### config.mk
export PLATFORM = asap7
export DESIGN_NAME = bram_stream_writer
export DESIGN_NICKNAME = d
export VERILOG_FILES = /design/src/rtl/lbm_pkg.sv /design/src/rtl/bram_stream_writer_addr_counter.sv /design/src/rtl/bram_stream_writer.sv
export SDC_FILE = /design/constraint.sdc
export NUM_CORES = 1
export LEC_CHECK = 0
export ABC_AREA = 1
export BUFFER_PORTS_ARGS = -buffer_cell BUFx2_ASAP7_75t_R
export CAP_MARGIN = 10
export CORE_MARGIN = 1
export CORE_UTILIZATION = 34
export CORNER = TC
export DETAILED_ROUTE_END_ITERATION = 8
export PLACE_DENSITY = 0.71
export SETUP_SLACK_MARGIN = 10.0
export SLEW_MARGIN = 20
export SYNTH_ARGS = -nofsm -noshare
export SYNTH_HDL_FRONTEND = slang
export SYNTH_SLANG_ARGS = --single-unit
### constraint.sdc
# times in ps, capacitances in fF
create_clock -name s00_axis_aclk -period 560 [get_ports s00_axis_aclk]
set_input_delay 28 -clock s00_axis_aclk [delete_from_list [all_inputs] [get_ports s00_axis_aclk]]
set_output_delay 28 -clock s00_axis_aclk [all_outputs]
set_load 3 [all_outputs]
### src/rtl/lbm_pkg.sv
// Shared LBM definitions: lane map for the nine distribution RAMs and the
// stream controller state encoding, common to the read and write controllers.
package lbm_pkg;

  localparam int LANES  = 9;
  localparam int LANE_W = 16;

  localparam int L_NULL = 0;
  localparam int L_N    = 1;
  localparam int L_NE   = 2;
  localparam int L_E    = 3;
  localparam int L_SE   = 4;
  localparam int L_S    = 5;
  localparam int L_SW   = 6;
  localparam int L_W    = 7;
  localparam int L_NW   = 8;

  typedef enum logic [1:0] {
    IDLE  = 2'd0,
    RECV  = 2'd1,
    DRAIN = 2'd2
  } state_t;

endpackage

### src/rtl/bram_stream_writer_addr_counter.sv
// Frame cell counter: cleared on arm, bumped on each written beat; latches the
// pre-increment value as the RAM write address and flags the last cell.
module frame_addr_counter #(
  parameter int DEPTH         = 2500,
  parameter int ADDRESS_WIDTH = 12
) (
  input  logic                     clk_i,
  input  logic                     rst_i,
  input  logic                     clr_i,
  input  logic                     inc_i,
  output logic                     at_last_o,
  output logic [ADDRESS_WIDTH-1:0] wr_addr_o,
  output logic [ADDRESS_WIDTH-1:0] beat_count_o
);

  logic [ADDRESS_WIDTH-1:0] cnt_q, cnt_d;
  logic [ADDRESS_WIDTH-1:0] addr_q, addr_d;

  always_comb begin
    cnt_d  = cnt_q;
    addr_d = addr_q;
    if (clr_i) begin
      cnt_d = '0;
    end else if (inc_i) begin
      addr_d = cnt_q;
      cnt_d  = cnt_q + ADDRESS_WIDTH'(1);
    end
  end

  always_ff @(posedge clk_i or posedge rst_i) begin
    if (rst_i) begin
      cnt_q  <= '0;
      addr_q <= '0;
    end else begin
      cnt_q  <= cnt_d;
      addr_q <= addr_d;
    end
  end

  // The count only ever reaches DEPTH (one past the last cell), so it doubles as beat_count.
  assign at_last_o    = (cnt_q == ADDRESS_WIDTH'(DEPTH - 1));
  assign wr_addr_o    = addr_q;
  assign beat_count_o = cnt_q;

endmodule

### src/rtl/bram_stream_writer.sv
// AXI-Stream slave that loads one lattice frame of nine-lane distribution
// beats into the distribution RAMs at sequential cell addresses.
module bram_stream_writer
  import lbm_pkg::*;
#(
  parameter int DATA_WIDTH    = 16,
  parameter int DEPTH         = 2500,
  parameter int ADDRESS_WIDTH = 12
) (
  input  logic                          s00_axis_aclk,
  input  logic                          s00_axis_areset,
  input  logic                          frame_arm,
  input  logic                          s00_axis_tvalid,
  output logic                          s00_axis_tready,
  input  logic [LANES*DATA_WIDTH-1:0]   s00_axis_tdata,
  input  logic [LANES*DATA_WIDTH/8-1:0] s00_axis_tstrb,
  input  logic                          s00_axis_tlast,
  output logic [ADDRESS_WIDTH-1:0]      wr_addr,
  output logic [LANES-1:0]              wr_en,
  output logic [LANES*DATA_WIDTH-1:0]   wr_data,
  output logic                          busy,
  output logic                          frame_done,
  output logic                          frame_error,
  output logic [ADDRESS_WIDTH-1:0]      beat_count
);

  localparam int BYTES_PER_LANE = DATA_WIDTH / 8;

  state_t                        state_q, state_d;
  logic                          tready_q, tready_d;
  logic                          busy_q, busy_d;
  logic [LANES-1:0]              wr_en_q, wr_en_d;
  logic [LANES*DATA_WIDTH-1:0]   wr_data_q, wr_data_d;
  logic                          done_q, done_d;
  logic                          error_q, error_d;

  logic                          handshake;
  logic                          cnt_clr, cnt_inc;
  logic                          at_last;
  logic [LANES-1:0]              lane_mask;

  assign handshake = s00_axis_tvalid & tready_q;

  // A lane is written only when every byte of it is strobed.
  always_comb begin
    lane_mask = '0;
    for (int k = 0; k < LANES; k++) begin
      lane_mask[k] = &s00_axis_tstrb[k*BYTES_PER_LANE +: BYTES_PER_LANE];
    end
  end

  frame_addr_counter #(
    .DEPTH        (DEPTH),
    .ADDRESS_WIDTH(ADDRESS_WIDTH)
  ) u_counter (
    .clk_i       (s00_axis_aclk),
    .rst_i       (s00_axis_areset),
    .clr_i       (cnt_clr),
    .inc_i       (cnt_inc),
    .at_last_o   (at_last),
    .wr_addr_o   (wr_addr),
    .beat_count_o(beat_count)
  );

  always_comb begin
    state_d   = state_q;
    wr_en_d   = '0;
    wr_data_d = wr_data_q;
    done_d    = 1'b0;
    error_d   = 1'b0;
    cnt_clr   = 1'b0;
    cnt_inc   = 1'b0;
    unique case (state_q)
      IDLE: begin
        if (frame_arm) begin
          state_d = RECV;
          cnt_clr = 1'b1;
        end
      end
      RECV: begin
        if (handshake) begin
          cnt_inc   = 1'b1;
          wr_en_d   = lane_mask;
          wr_data_d = s00_axis_tdata;
          // Leaving RECV at the last cell guarantees no write at or beyond DEPTH.
          if (s00_axis_tlast) begin
            state_d = IDLE;
            if (at_last) done_d  = 1'b1;
            else         error_d = 1'b1;
          end else if (at_last) begin
            state_d = DRAIN;
            error_d = 1'b1;
          end
        end
      end
      DRAIN: begin
        if (handshake && s00_axis_tlast) state_d = IDLE;
      end
      default: state_d = IDLE;
    endcase
    tready_d = (state_d != IDLE);
    busy_d   = (state_d != IDLE);
  end

  always_ff @(posedge s00_axis_aclk or posedge s00_axis_areset) begin
    if (s00_axis_areset) begin
      state_q   <= IDLE;
      tready_q  <= 1'b0;
      busy_q    <= 1'b0;
      wr_en_q   <= '0;
      wr_data_q <= '0;
      done_q    <= 1'b0;
      error_q   <= 1'b0;
    end else begin
      state_q   <= state_d;
      tready_q  <= tready_d;
      busy_q    <= busy_d;
      wr_en_q   <= wr_en_d;
      wr_data_q <= wr_data_d;
      done_q    <= done_d;
      error_q   <= error_d;
    end
  end

  assign s00_axis_tready = tready_q;
  assign busy            = busy_q;
  assign wr_en           = wr_en_q;
  assign wr_data         = wr_data_q;
  assign frame_done      = done_q;
  assign frame_error     = error_q;

endmodule

After elaboration in Yosys (flattened, before gate mapping)
Index checks and enable logic that the tools add are counted.
{"block": "op_classes", "n_mux": 22, "addsub": 1, "n_reduce_logical": 15, "bitwise": 2, "eq_ne": 3}
{"cell": "two-way mux 12 bit", "count": 2}
{"cell": "AND reduction 2 bit", "count": 11}
{"cell": "two-way mux 9 bit", "count": 2}
{"cell": "adder 12 x 1 -> 12 bit (second input constant)", "count": 1}
{"cell": "== test 12 bit (second input constant)", "count": 1}
{"cell": "two-way mux 1 bit", "count": 12}
{"cell": "two-way mux 2 bit", "count": 5}
{"cell": "one-hot mux 2 bit (3 select lines)", "count": 1}
{"cell": "nonzero test 2 bit", "count": 2}
{"cell": "== test 2 x 1 -> 1 bit (second input constant)", "count": 1}
{"cell": "== test 2 bit (second input constant)", "count": 1}
{"cell": "logical NOT 2 bit", "count": 1}
{"cell": "AND 1 bit", "count": 1}
{"cell": "logical AND 1 bit", "count": 1}
{"cell": "inverter 1 bit", "count": 1}
{"block": "totals", "ff_bits": 182, "word_cells": 51, "out_inout_bits": 181, "input_bits": 167}

Depth between registers and ports, before layout
Gate-level depths: netlist of the first run.
{"block": "depth", "word_depth": 6, "depth_mapped": 8, "depth_no_buf": 8}

Modules after synthesis
From an unflattened synthesis of the first run, not the netlist that was laid out.
{"block": "unflattened", "cells_unflattened": 803, "area_unflattened_um2": 122.122}
{"module": "bram_stream_writer", "cells_each": 666, "area_each_um2": 102.949, "seq_area_each_um2": 59.895, "instances": 1}
{"module": "frame_addr_counter", "cells_each": 137, "area_each_um2": 19.173, "seq_area_each_um2": 9.098, "instances": 1}

Least setup slack after synthesis of the first run
Ideal clock, no wire load.
{"block": "synth_path", "kind": "reg-to-reg", "start": "reg state_q[1]", "end": "reg u_counter.cnt_q[6], in the netlist u_counter.beat_count_o[6]", "stages_incl_launch_ff": 8, "t_arrival_ps": 225.1, "synth_period_minus_slack_ps": 243.8, "path_buffers": 0, "required_ps": 541.3, "slack_ps": 316.2, "cell_sequence": "DFFASRHQNx1 > INVx1 > NOR2x1 > NAND2x2 > NOR2x1 > NAND2x1 > OA21x2 > AND2x2"}
{"block": "synth_via", "elab_chain_len": 3, "elab_cells_between_ends": 6, "classes_between": "eq/ne: 1; mux: 3; reduce/logical: 2"}
{"element": "start, declared", "line": "bram_stream_writer.sv:29", "text": "state_t state_q, state_d;"}
{"element": "start signal, assigned", "line": "bram_stream_writer.sv:115", "text": "state_q <= state_d;"}
{"element": "== test 2 x 1 -> 1 bit / logical NOT 2 bit (equally long branches)", "line": "bram_stream_writer.sv:73", "text": "unique case (state_q)"}
{"element": "two-way mux 1 bit", "line": "bram_stream_writer.sv:73"}
{"element": "nonzero test 2 bit (no source line) / two-way mux 12 bit (equally long branches)"}
{"element": "end signal, assigned", "line": "bram_stream_writer_addr_counter.sv:35", "text": "cnt_q <= cnt_d;"}
{"element": "end, declared", "line": "bram_stream_writer_addr_counter.sv:16", "text": "logic [ADDRESS_WIDTH-1:0] cnt_q, cnt_d;"}
Parallel ways exist; a longest one is shown, timed or not.
A chain may end at the register's enable or synchronous reset.

Worst setup path in the final report of the first run
{"block": "layout_path", "start": "reg state_q[0]", "end": "reg wr_data_q[60], in the netlist wr_data[60]"}
{"block": "layout_via", "elab_chain_len": 2}
{"element": "== test 2 x 1 -> 1 bit", "line": "bram_stream_writer.sv:73"}
{"element": "AND reduction 2 bit (no source line)"}
{"element": "end signal, assigned", "line": "bram_stream_writer.sv:119", "text": "wr_data_q <= wr_data_d;"}
{"element": "end, declared", "line": "bram_stream_writer.sv:33", "text": "logic [LANES*DATA_WIDTH-1:0] wr_data_q, wr_data_d;"}
Every way passes these cells.

==> results of run 1 <==
-- critical path, delay by kind of cell, from the launching register on --
kind	cells	cell delay [ps]
simple gates	3	122
buf+inv	3	113
compound gates	1	29
flops	1	69
-- per-layer routing --
layer	share of wire, %	vias up	global-route usage, %	wire [µm]
M7	0	-	0	0
M6	0	0	0	0
M5	6.2	2	4.14	218
M4	11	245	4.03	397
M3	51	818	18.7	1790
M2	31	5783	18.1	1100
M1	-	4234	-	-
-- sequential cells by signal, summed over array words and instances, names as in the netlist --
signal	count
wr_data	144
u_counter.beat_count_o	12
u_counter.wr_addr_o	12
wr_en	9
state_q	2
busy	1
frame_done	1
frame_error	1
-- cell families (layout without fill, tap and decap cells) --
| group | after synthesis | in the layout | share of synthesized area [%] |
|---|---|---|---|
| AOI/OAI and AO/OA | 173 | 173 | 13.3 |
| other | 1 | 182 | 0.0373 |
| buffers and inverters | 231 | 1066 | 10.7 |
| and+or+nand+nor | 223 | 223 | 17.2 |
| DFF | 182 | 182 | 58.8 |
-- final timing paths --
path	endpoint	slack [ps]	from	cells after the start
min in group asynchronous	wr_data[38]	11	s00_axis_areset	4
max in group asynchronous	wr_en[3]	402	s00_axis_areset	5
max	wr_data[60]	177	state_q[0]	7
min reg2reg	u_counter.wr_addr_o[7]	57	u_counter.wr_addr_o[7]	1
min	wr_en[7]	6	s00_axis_tstrb[14]	5
max reg2reg	wr_data[60]	177	state_q[0]	7
-- layout by cell type, fill, tap and decap left out --
cell type      n
AO21x1       159
BUFx10        23
AND5x1         1
INVx2          5
AOI21x1        3
INVx5          2
NAND2x1       19
OA21x2         2
NOR2x2         2
BUFx4          1
AND4x1         1
INVx4          2
TIEHIx1      182
BUFx6f         3
AND2x2         8
AND3x1        16
DFFASRHQNx1  182
BUFx2        834
AND2x4         1
NOR3x1         2
INVx1        187
OAI21x1        7
NAND2x2        2
AOI211x1       1
INVx6          3
NAND3x1        2
OA211x2        1
NOR2x1       169
BUFx8          2
BUFx3          4
-- layout make-up --
cell class,count,area [µm²],share of cell area (%)
Multi-Input combinational cell,396,35.7,18.5
Inverter,193,8.56,4.44
Sequential cell,182,69.0,35.8
Tie cell,182,7.96,4.13
Clock buffer,25,4.81,2.50
Clock inverter,6,0.642,0.333
Tap cell,136,3.97,2.06
Timing Repair Buffer,842,61.9,32.2
-- power groups by stage --
stage	logic (µW)	clock network, µW	registers, µW
final	1090	329	707
after detailed placement	848	0	710
after CTS	988	334	703
after global placement	839	0	710
after floorplan	628	0	698
after global routing	1140	344	715
-- repair_timing --
action | 4_1_cts | 5_1_grt
hold buffers | 297 | 189
resized for setup | 0 | 0
hold endpoints to repair | 226 | 136
-- stage by stage --
| step | utilization [%] | instance area, µm² | total power, µW | std cells | hold slack (ps) |
|---|---|---|---|---|---|
| floorplan | - | 125 | 1330 | 991 | 30.3 |
| global placement | 44.6 | 152 | 1550 | 1445 | 47.5 |
| finish | 56.6 | 193 | 2130 | 1962 | 6.14 |
| CTS | 52.6 | 179 | 2030 | 1773 | -42.9 |
| detailed placement | 44.6 | 152 | 1560 | 1445 | 47.9 |
| global route | 56.6 | 193 | 2200 | 1962 | 0.407 |
==> qor.txt, run 1 <==
ANT cells - 0
Setup-failing EPs final - 0
share of layout cells above drive strength 1 - 49.0%
Max Slew Vio Count - 0
Synth area leader - DFFASRHQNx1
average cell area after synthesis - 0.145 µm²
Area Growth Syn to Fin - 64.2%
fin crit period - 383 ps
Worst Tran Pin Value - 176 ps
status - finished clean
RSZ-0062 raised after global routing - false
gpl congestion - 0.573
final worst slack - 177 ps
register area share after synthesis - 58.8%
Internal - 1310 µW
Req. time, crit path - 638 ps
Seq cells post-synth - 182
P_leak - 0.134 µW
die area - 423 µm²
mapped cell area - 117 µm²
GRT overflow - 0
first-pass GRT wire length - 4990 µm
initial DRC count - 272
Net Sw Power - 819 µW
pre-CTS setup slack - 222 ps
die height - 20.6 µm
Net Sw Frac - 38.5%
total wire length - 3500 µm
power per cell area - 11000 nW/µm²
num rows - 68
remaining antenna violation count - 0
# fillers - 1577
Final Hold Viols - 0
PortBufs - 347
slowest CP cell - NOR2x2
synth unique cells - 25
worst path cell trace - INVx1 -> NAND2x1 -> NOR2x2 -> BUFx10 -> NOR2x1 -> AO21x1 -> BUFx2
Flop pwr share - 33.2%
Max IR drop VDD - 0.00343 V
f_max - 2610 MHz
clk_skew - 6.32 ps
post-synth top area share - 58.8%
TritonCTS Sinks - 182
top_reg_cell synth - DFFASRHQNx1
Die Width - 20.6 µm
Worst Hold Class - in2reg
Synth Warn # - 1
vias in the first global route - 9963
via count - 11082
total I/O pin count - 348
async set or reset register ratio after synthesis - 100%
CTS tree - built
Post-Syn Instances - 810
Num CTS Buffers - 17
count leader, synth - INVx1
hpwl dp - 2180 µm
commonest cells in the netlist - INVx1, DFFASRHQNx1, NOR2x1
pin count of the biggest net entering global routing - 79
CTS Buffer Depth - 2
worst stage delay on the critical path - 79 ps
Gate power share - 51.3%
Clock power frac - 15.5%
Skew-Pair Late Insertion Delay - 87 ps
CTS root buffer - BUFx4
final worst path period share - 68.4%
MaxCap Viol Count - 0
Max H-tree Level - 4
Initial Util - 34.5%
Max FO, Critical Path - 78
critical path class - reg2reg
drt via density - 5.65
CP arrival - 461 ps
nets - 1981
# DRC - 0
drt pass-1 iters - 4
Crit. End Element - flip-flop
largest cells by area after synthesis - DFFASRHQNx1, NOR2x1, AO21x1
slew margin rel. - 45.0%
CP startpoint kind - flip-flop
Post-Route Setup TNS - 0 ps
postcts setup bufs - 0
core area - 340 µm²
total track usage - 9.15%
Avg WL per Cell - 1.79 µm
clk slew on worst S/H paths - 20 ps
Note: power is estimated with default switching activity, not from simulation.
==> run 2: changes to the inputs <==
- clock period: 560 -> 400 ps (I/O delays scaled with it)
==> run 2 against run 1 <==
Net effect:
- count of clock-buffer cells in the layout stayed put
- sequential power rose by 40%
- flip-flop and latch count unchanged
- critical endpoint is now wr_en[8]
- largest cell class is now non-clock buffers
==> qor.txt, run 2 (same netlist as run 1, synthesis figures left out) <==
# DRC - 0 (unchanged)
final worst path period share - 83.8% (was 68.4%)
TritonCTS Sinks - 182 (unchanged)
commonest non-fill, non-tap cell in the layout - BUFx2 (unchanged)
f_max - 2980 MHz (was 2610 MHz)
status - finished clean (unchanged)
Max FO, Critical Path - 32 (was 78)
P_leak - 0.143 µW (was 0.134 µW)
WHS Path Cells - 5 (unchanged)
busiest layer in global routing - M2 (was M3)
total I/O pin count - 348 (unchanged)
Max H-tree Level - 4 (unchanged)
Req. time, crit path - 466 ps (was 638 ps)
most frequent cells in the layout - BUFx2, INVx1, DFFASRHQNx1, TIEHIx1, NOR2x1 (unchanged)
RSZ-0062 raised after global routing - false (unchanged)
core area - 340 µm² (unchanged)
nets - 2095 (was 1981)
CP startpoint kind - flip-flop (unchanged)
drt via density - 5.66 (was 5.65)
Skew-Pair Late Insertion Delay - 87 ps (about the same)
Largest register FFs - 144 (unchanged)
CTS Buffer Depth - 2 (unchanged)
pin count of the biggest net entering global routing - 95 (was 79)
M3 usage in global routing - 17.9% (was 18.7%)
worst reg-to-reg setup slack - 65 ps (was 177 ps)
share of layout cells above drive strength 1 - 52.0% (was 49.0%)
critical path class - reg2reg (unchanged)
Reg2Reg Depth - 8 (was 7)
Avg WL per Cell - 1.79 µm (about the same)
worst path cell trace - INVx1 -> NAND2x1 -> NOR2x2 -> BUFx6f -> BUFx3 -> AND3x1 -> BUFx2 -> BUFx2 (was INVx1 -> NAND2x1 -> NOR2x2 -> BUFx10 -> NOR2x1 -> AO21x1 -> BUFx2)
Max IR drop VDD - 0.00477 V (was 0.00343 V)
Worst Tran Pin Value - 193 ps (was 176 ps)
PortBufs - 347 (unchanged)
post-cts resize count - 0 (unchanged)
Max Slew Vio Count - 0 (unchanged)
Crit. End Element - flip-flop (unchanged)
power per cell area - 15000 nW/µm² (was 11000 nW/µm²)
Num CTS Buffers - 17 (unchanged)
Initial Util - 34.5% (unchanged)
MaxCap Viol Count - 0 (unchanged)
drt pass-1 iters - 4 (unchanged)
die height - 20.6 µm (unchanged)
clk_skew - 6.45 ps (was 6.32 ps)
Post-Route Setup TNS - 0 ps (unchanged)
CTS root buffer - BUFx4 (unchanged)
remaining antenna violation count - 0 (unchanged)
via count - 11751 (was 11082)
hpwl dp - 2210 µm (was 2180 µm)
M2 Usage GRT - 18.9% (was 18.1%)
slowest CP cell - DFFASRHQNx1 (was NOR2x2)
CTS tree - built (unchanged)
gpl congestion - 0.574 (was 0.573)
M4 Use GR - 3.57% (was 4.03%)
total track usage - 9.07% (was 9.15%)
Setup-failing EPs final - 0 (unchanged)
Area Growth Syn to Fin - 71.3% (was 64.2%)
Final Hold Viols - 0 (unchanged)
vias in the first global route - 9651 (was 9963)
fin crit period - 335 ps (was 383 ps)
initial DRC count - 254 (was 272)
worst stage delay on the critical path - 68 ps (was 79 ps)
num rows - 68 (unchanged)
slew margin rel. - 39.7% (was 45.0%)
Hold Slack - 4.80 ps (was 6.14 ps)
total wire length - 3720 µm (was 3500 µm)
GRT overflow - 0 (unchanged)
Critical Path Most Common Cell - BUFx2
ANT cells - 0 (unchanged)
Die Width - 20.6 µm (unchanged)
CP arrival - 402 ps (was 461 ps)
Worst Hold Class - in2reg (unchanged)
die area - 423 µm² (unchanged)
first-pass GRT wire length - 4920 µm (was 4990 µm)
clk slew on worst S/H paths - 17 ps (was 20 ps)
-- run 2: cell count changes in the layout (fill, tap and decap cells not counted), sizes merged --
cell  previous run  this run
BUF            867       981
INV            199       200
-- run 2: repair_timing --
item	4_1_cts	5_1_grt
hold buffers	300	292
endpoints found under the hold margin	235	208
setup buffers	0	0
-- run 2: through the flow --
| step | setup WS (ps) | util, % | std cells | power (µW) | area, µm² |
|---|---|---|---|---|---|
| 6_report | 64.6 | 59.1 | 2077 | 3020 | 201 |
| 5_1_grt | 52.3 | 59.1 | 2077 | 3110 | 201 |
| 4_1_cts | 86.4 | 52.8 | 1785 | 2840 | 180 |
| 3_5_place_dp | 93.4 | 44.8 | 1453 | 2190 | 152 |
| 3_3_place_gp | 96.7 | 44.8 | 1453 | 2170 | 152 |
| 2_1_floorplan | 140 | - | 991 | 1850 | 125 |
-- run 2: worst max-delay path: cells and delay by family, from the launching register on --
kind / cells / cell delay (ps)
buf+inv: 5 / 150
flops: 1 / 68
simple gates: 3 / 82
-- run 2: layout make-up --
type | instances | area (µm²)
tap | 136 | 3.97
clock inverter | 7 | 0.656
multi-input combinational | 396 | 35.7
sequential | 182 | 69.0
clock buffer | 25 | 4.81
tie | 182 | 7.96
timing repair buffer | 956 | 70.2
inverter | 193 | 8.57
fill | 1426 | 139
-- run 2: final timing paths --
kind | startpoint | endpoint
hold reg to reg | u_counter.wr_addr_o[7] | u_counter.wr_addr_o[7]
max in group asynchronous | s00_axis_areset | u_counter.beat_count_o[2]
min in group asynchronous | s00_axis_areset | wr_data[67]
hold / removal | s00_axis_tdata[49] | wr_data[49]
setup / recovery | state_q[0] | wr_en[8]
setup reg to reg | state_q[0] | wr_en[8]
-- run 2: layer usage --
metal  up-vias  part of all wire, %  wire [µm]
M7           -                 0.11          4
M6           2                    0          0
M5           6                  6.5        241
M4         250                   11        409
M3         934                   52       1920
M2        6096                   31       1140
M1        4463                    -          -
-- run 2: report_power, final --
part / switching (µW) / total (µW) / internal, µW
combinational: 786 / 1560 / 778
clock: 206 / 461 / 255
sequential: 175 / 991 / 816
total: 1170 / 3020 / 1850
==> run 3: changes to the inputs <==
- PLACE_DENSITY: 0.71 -> 0.73
- clock period: 400 -> 280 ps (I/O delays scaled with it)
==> run 3 against run 2 <==
Net effect:
- wire length rose by 13%
- utilization rose by 2.0 points
- clock power rose by 36%
- sequential share of layout area fell by 1.1 points
- non-clock buffer count rose by 83
- first-iteration DRC count fell by 21%
- count of clock-buffer cells in the layout fell by 2
- setup slack got worse by 49 ps
- critical path depth fell by 1
- global-route usage barely moved
- via count rose by 5.6%
- maximum frequency rose by 27%
- largest power group unchanged
==> qor.txt, run 3 (same netlist as run 1, synthesis figures left out) <==
Num CTS Buffers - 17 (unchanged)
nets - 2178 (was 2095)
Setup-failing EPs final - 0 (unchanged)
GRT overflow - 0 (unchanged)
Internal - 2440 µW (was 1850 µW)
Gate power share - 49.8% (was 51.9%)
Net Sw Power - 1640 µW (was 1170 µW)
via count - 12411 (was 11751)
total track usage - 9.10% (was 9.07%)
clk_skew - 5.34 ps (was 6.45 ps)
CP arrival - 332 ps (was 402 ps)
Die Width - 20.6 µm (unchanged)
Largest register FFs - 144 (unchanged)
total I/O pin count - 348 (unchanged)
first-pass GRT wire length - 4980 µm (was 4920 µm)
hpwl dp - 2180 µm (was 2210 µm)
drt pass-1 iters - 4 (unchanged)
Cell Area, Placed - 154 µm² (was 152 µm²)
Max H-tree Level - 4 (unchanged)
CP startpoint kind - flip-flop (unchanged)
Hold Slack - 6.65 ps (was 4.80 ps)
Skew-Pair Late Insertion Delay - 87 ps (about the same)
remaining antenna violation count - 0 (unchanged)
share of layout cells above drive strength 1 - 54.0% (was 52.0%)
num rows - 68 (unchanged)
post-route total power - 4080 µW (was 3020 µW)
f_max - 3780 MHz (was 2980 MHz)
pin count of the biggest net entering global routing - 68 (was 95)
worst path cell trace - NAND2x1 -> NOR2x2 -> BUFx6f -> BUFx6f -> NOR2x1 -> AO21x1 -> BUFx2 (was INVx1 -> NAND2x1 -> NOR2x2 -> BUFx6f -> BUFx3 -> AND3x1 -> BUFx2 -> BUFx2)
clk slew on worst S/H paths - 16 ps (was 17 ps)
post-route insts no fill - 2159 (was 2077)
MaxCap Viol Count - 0 (unchanged)
final worst path period share - 94.5% (was 83.8%)
Clock power frac - 15.3% (about the same)
Max IR drop VDD - 0.00611 V (was 0.00477 V)
ANT cells - 0 (unchanged)
CTS Buffer Depth - 2 (unchanged)
Critical Path Most Common Cell - BUFx6f (was BUFx2)
core area - 340 µm² (unchanged)
commonest non-fill, non-tap cell in the layout - BUFx2 (unchanged)
Worst Hold Class - in2reg (unchanged)
Worst Tran Pin Value - 209 ps (was 193 ps)
gpl congestion - 0.588 (was 0.574)
Max FO, Critical Path - 18 (was 32)
die height - 20.6 µm (unchanged)
Crit. End Element - flip-flop (unchanged)
Net Sw Frac - 40.2% (was 38.7%)
PortBufs - 347 (unchanged)
drt via density - 5.75 (was 5.66)
Flop pwr share - 34.9% (was 32.9%)
Final Hold Viols - 0 (unchanged)
slowest CP cell - DFFASRHQNx1 (unchanged)
Req. time, crit path - 348 ps (was 466 ps)
total wire length - 4200 µm (was 3720 µm)
Avg WL per Cell - 1.94 µm (was 1.79 µm)
power per cell area - 19700 nW/µm² (was 15000 nW/µm²)
# DRC - 0 (unchanged)
Initial Util - 34.5% (unchanged)
most frequent cells in the layout - BUFx2, INVx1, DFFASRHQNx1, TIEHIx1, NOR2x1 (unchanged)
vias in the first global route - 9983 (was 9651)
Post-Route Setup TNS - 0 ps (unchanged)
die area - 423 µm² (unchanged)
worst stage delay on the critical path - 74 ps (was 68 ps)
fin crit period - 265 ps (was 335 ps)
placed instance count - 1463 (was 1453)
CTS tree - built (unchanged)
P_leak - 0.149 µW (was 0.143 µW)
TritonCTS Sinks - 182 (unchanged)
CTS root buffer - BUFx4 (unchanged)
Area Growth Syn to Fin - 77.0% (was 71.3%)
# fillers - 1389 (was 1426)
status - finished clean (unchanged)
Max Slew Vio Count - 0 (unchanged)
initial DRC count - 201 (was 254)
worst reg-to-reg setup slack - 15 ps (was 65 ps)
RSZ-0062 raised after global routing - false (unchanged)
slew margin rel. - 34.6% (was 39.7%)
critical path class - reg2reg (unchanged)
final instance area - 208 µm² (was 201 µm²)
==> run 3: critical path: cells and delay by family, from the launching register on <==
family | cells | cell delay [ps]
compound gates | 1 | 19
simple gates | 3 | 70
flops | 1 | 74
buf+inv | 3 | 77
==> run 3: path summary, 6_finish.rpt <==
kind	startpoint	depth (start not counted)	to
max	state_q[1]	7	wr_data[114]
min	frame_arm	5	u_counter.beat_count_o[3]
max reg2reg	state_q[1]	7	wr_data[114]
min reg2reg	u_counter.wr_addr_o[7]	1	u_counter.wr_addr_o[7]
max in group asynchronous	s00_axis_areset	7	wr_data[5]
min in group asynchronous	s00_axis_areset	6	wr_data[112]
==> run 3: power groups by stage <==
stage,clock [µW],combinational [µW],sequential [µW]
6_report,626,2030,1430
5_1_grt,654,2100,1440
2_1_floorplan,0,1260,1390
3_3_place_gp,0,1710,1420
3_5_place_dp,0,1730,1420
4_1_cts,635,1870,1400
==> run 3: layer usage <==
metal | wire, µm | global-route usage, % | share of wire, % | vias to the layer above
M7 | 3 | 0 | 0.071 | -
M6 | 0 | 0 | 0 | 2
M5 | 349 | 4.14 | 8.3 | 2
M4 | 439 | 3.29 | 10 | 320
M3 | 2240 | 19.1 | 53 | 1078
M2 | 1170 | 18.0 | 28 | 6381
M1 | - | - | - | 4628
==> run 3: final cells by class <==
cell class	count	area (µm²)	share of cell area (%)
multi-input combinational	396	35.7	17.2
sequential	182	69.0	33.2
tap	136	3.97	1.91
inverter	193	8.57	4.13
timing repair buffer	1039	77.1	37.1
tie	182	7.96	3.83
clock inverter	8	0.962	0.463
clock buffer	23	4.37	2.11
==> run 3: repair_timing <==
item | CTS | global route
setup endpoints to repair | 0 | 73
hold buffers | 300 | 360
gates resized for setup | 0 | 0
hold endpoints to repair | 222 | 222
setup buffers | 0 | 5
==> run 3: per-stage QoR <==
step                      setup slack, ps  util [%]
after floorplan                      25.9         -
after global placement               25.0      45.2
after detailed placement             20.5      45.2
after CTS                            14.9      53.2
after global routing                 10.4      61.1
final                                15.4      61.1
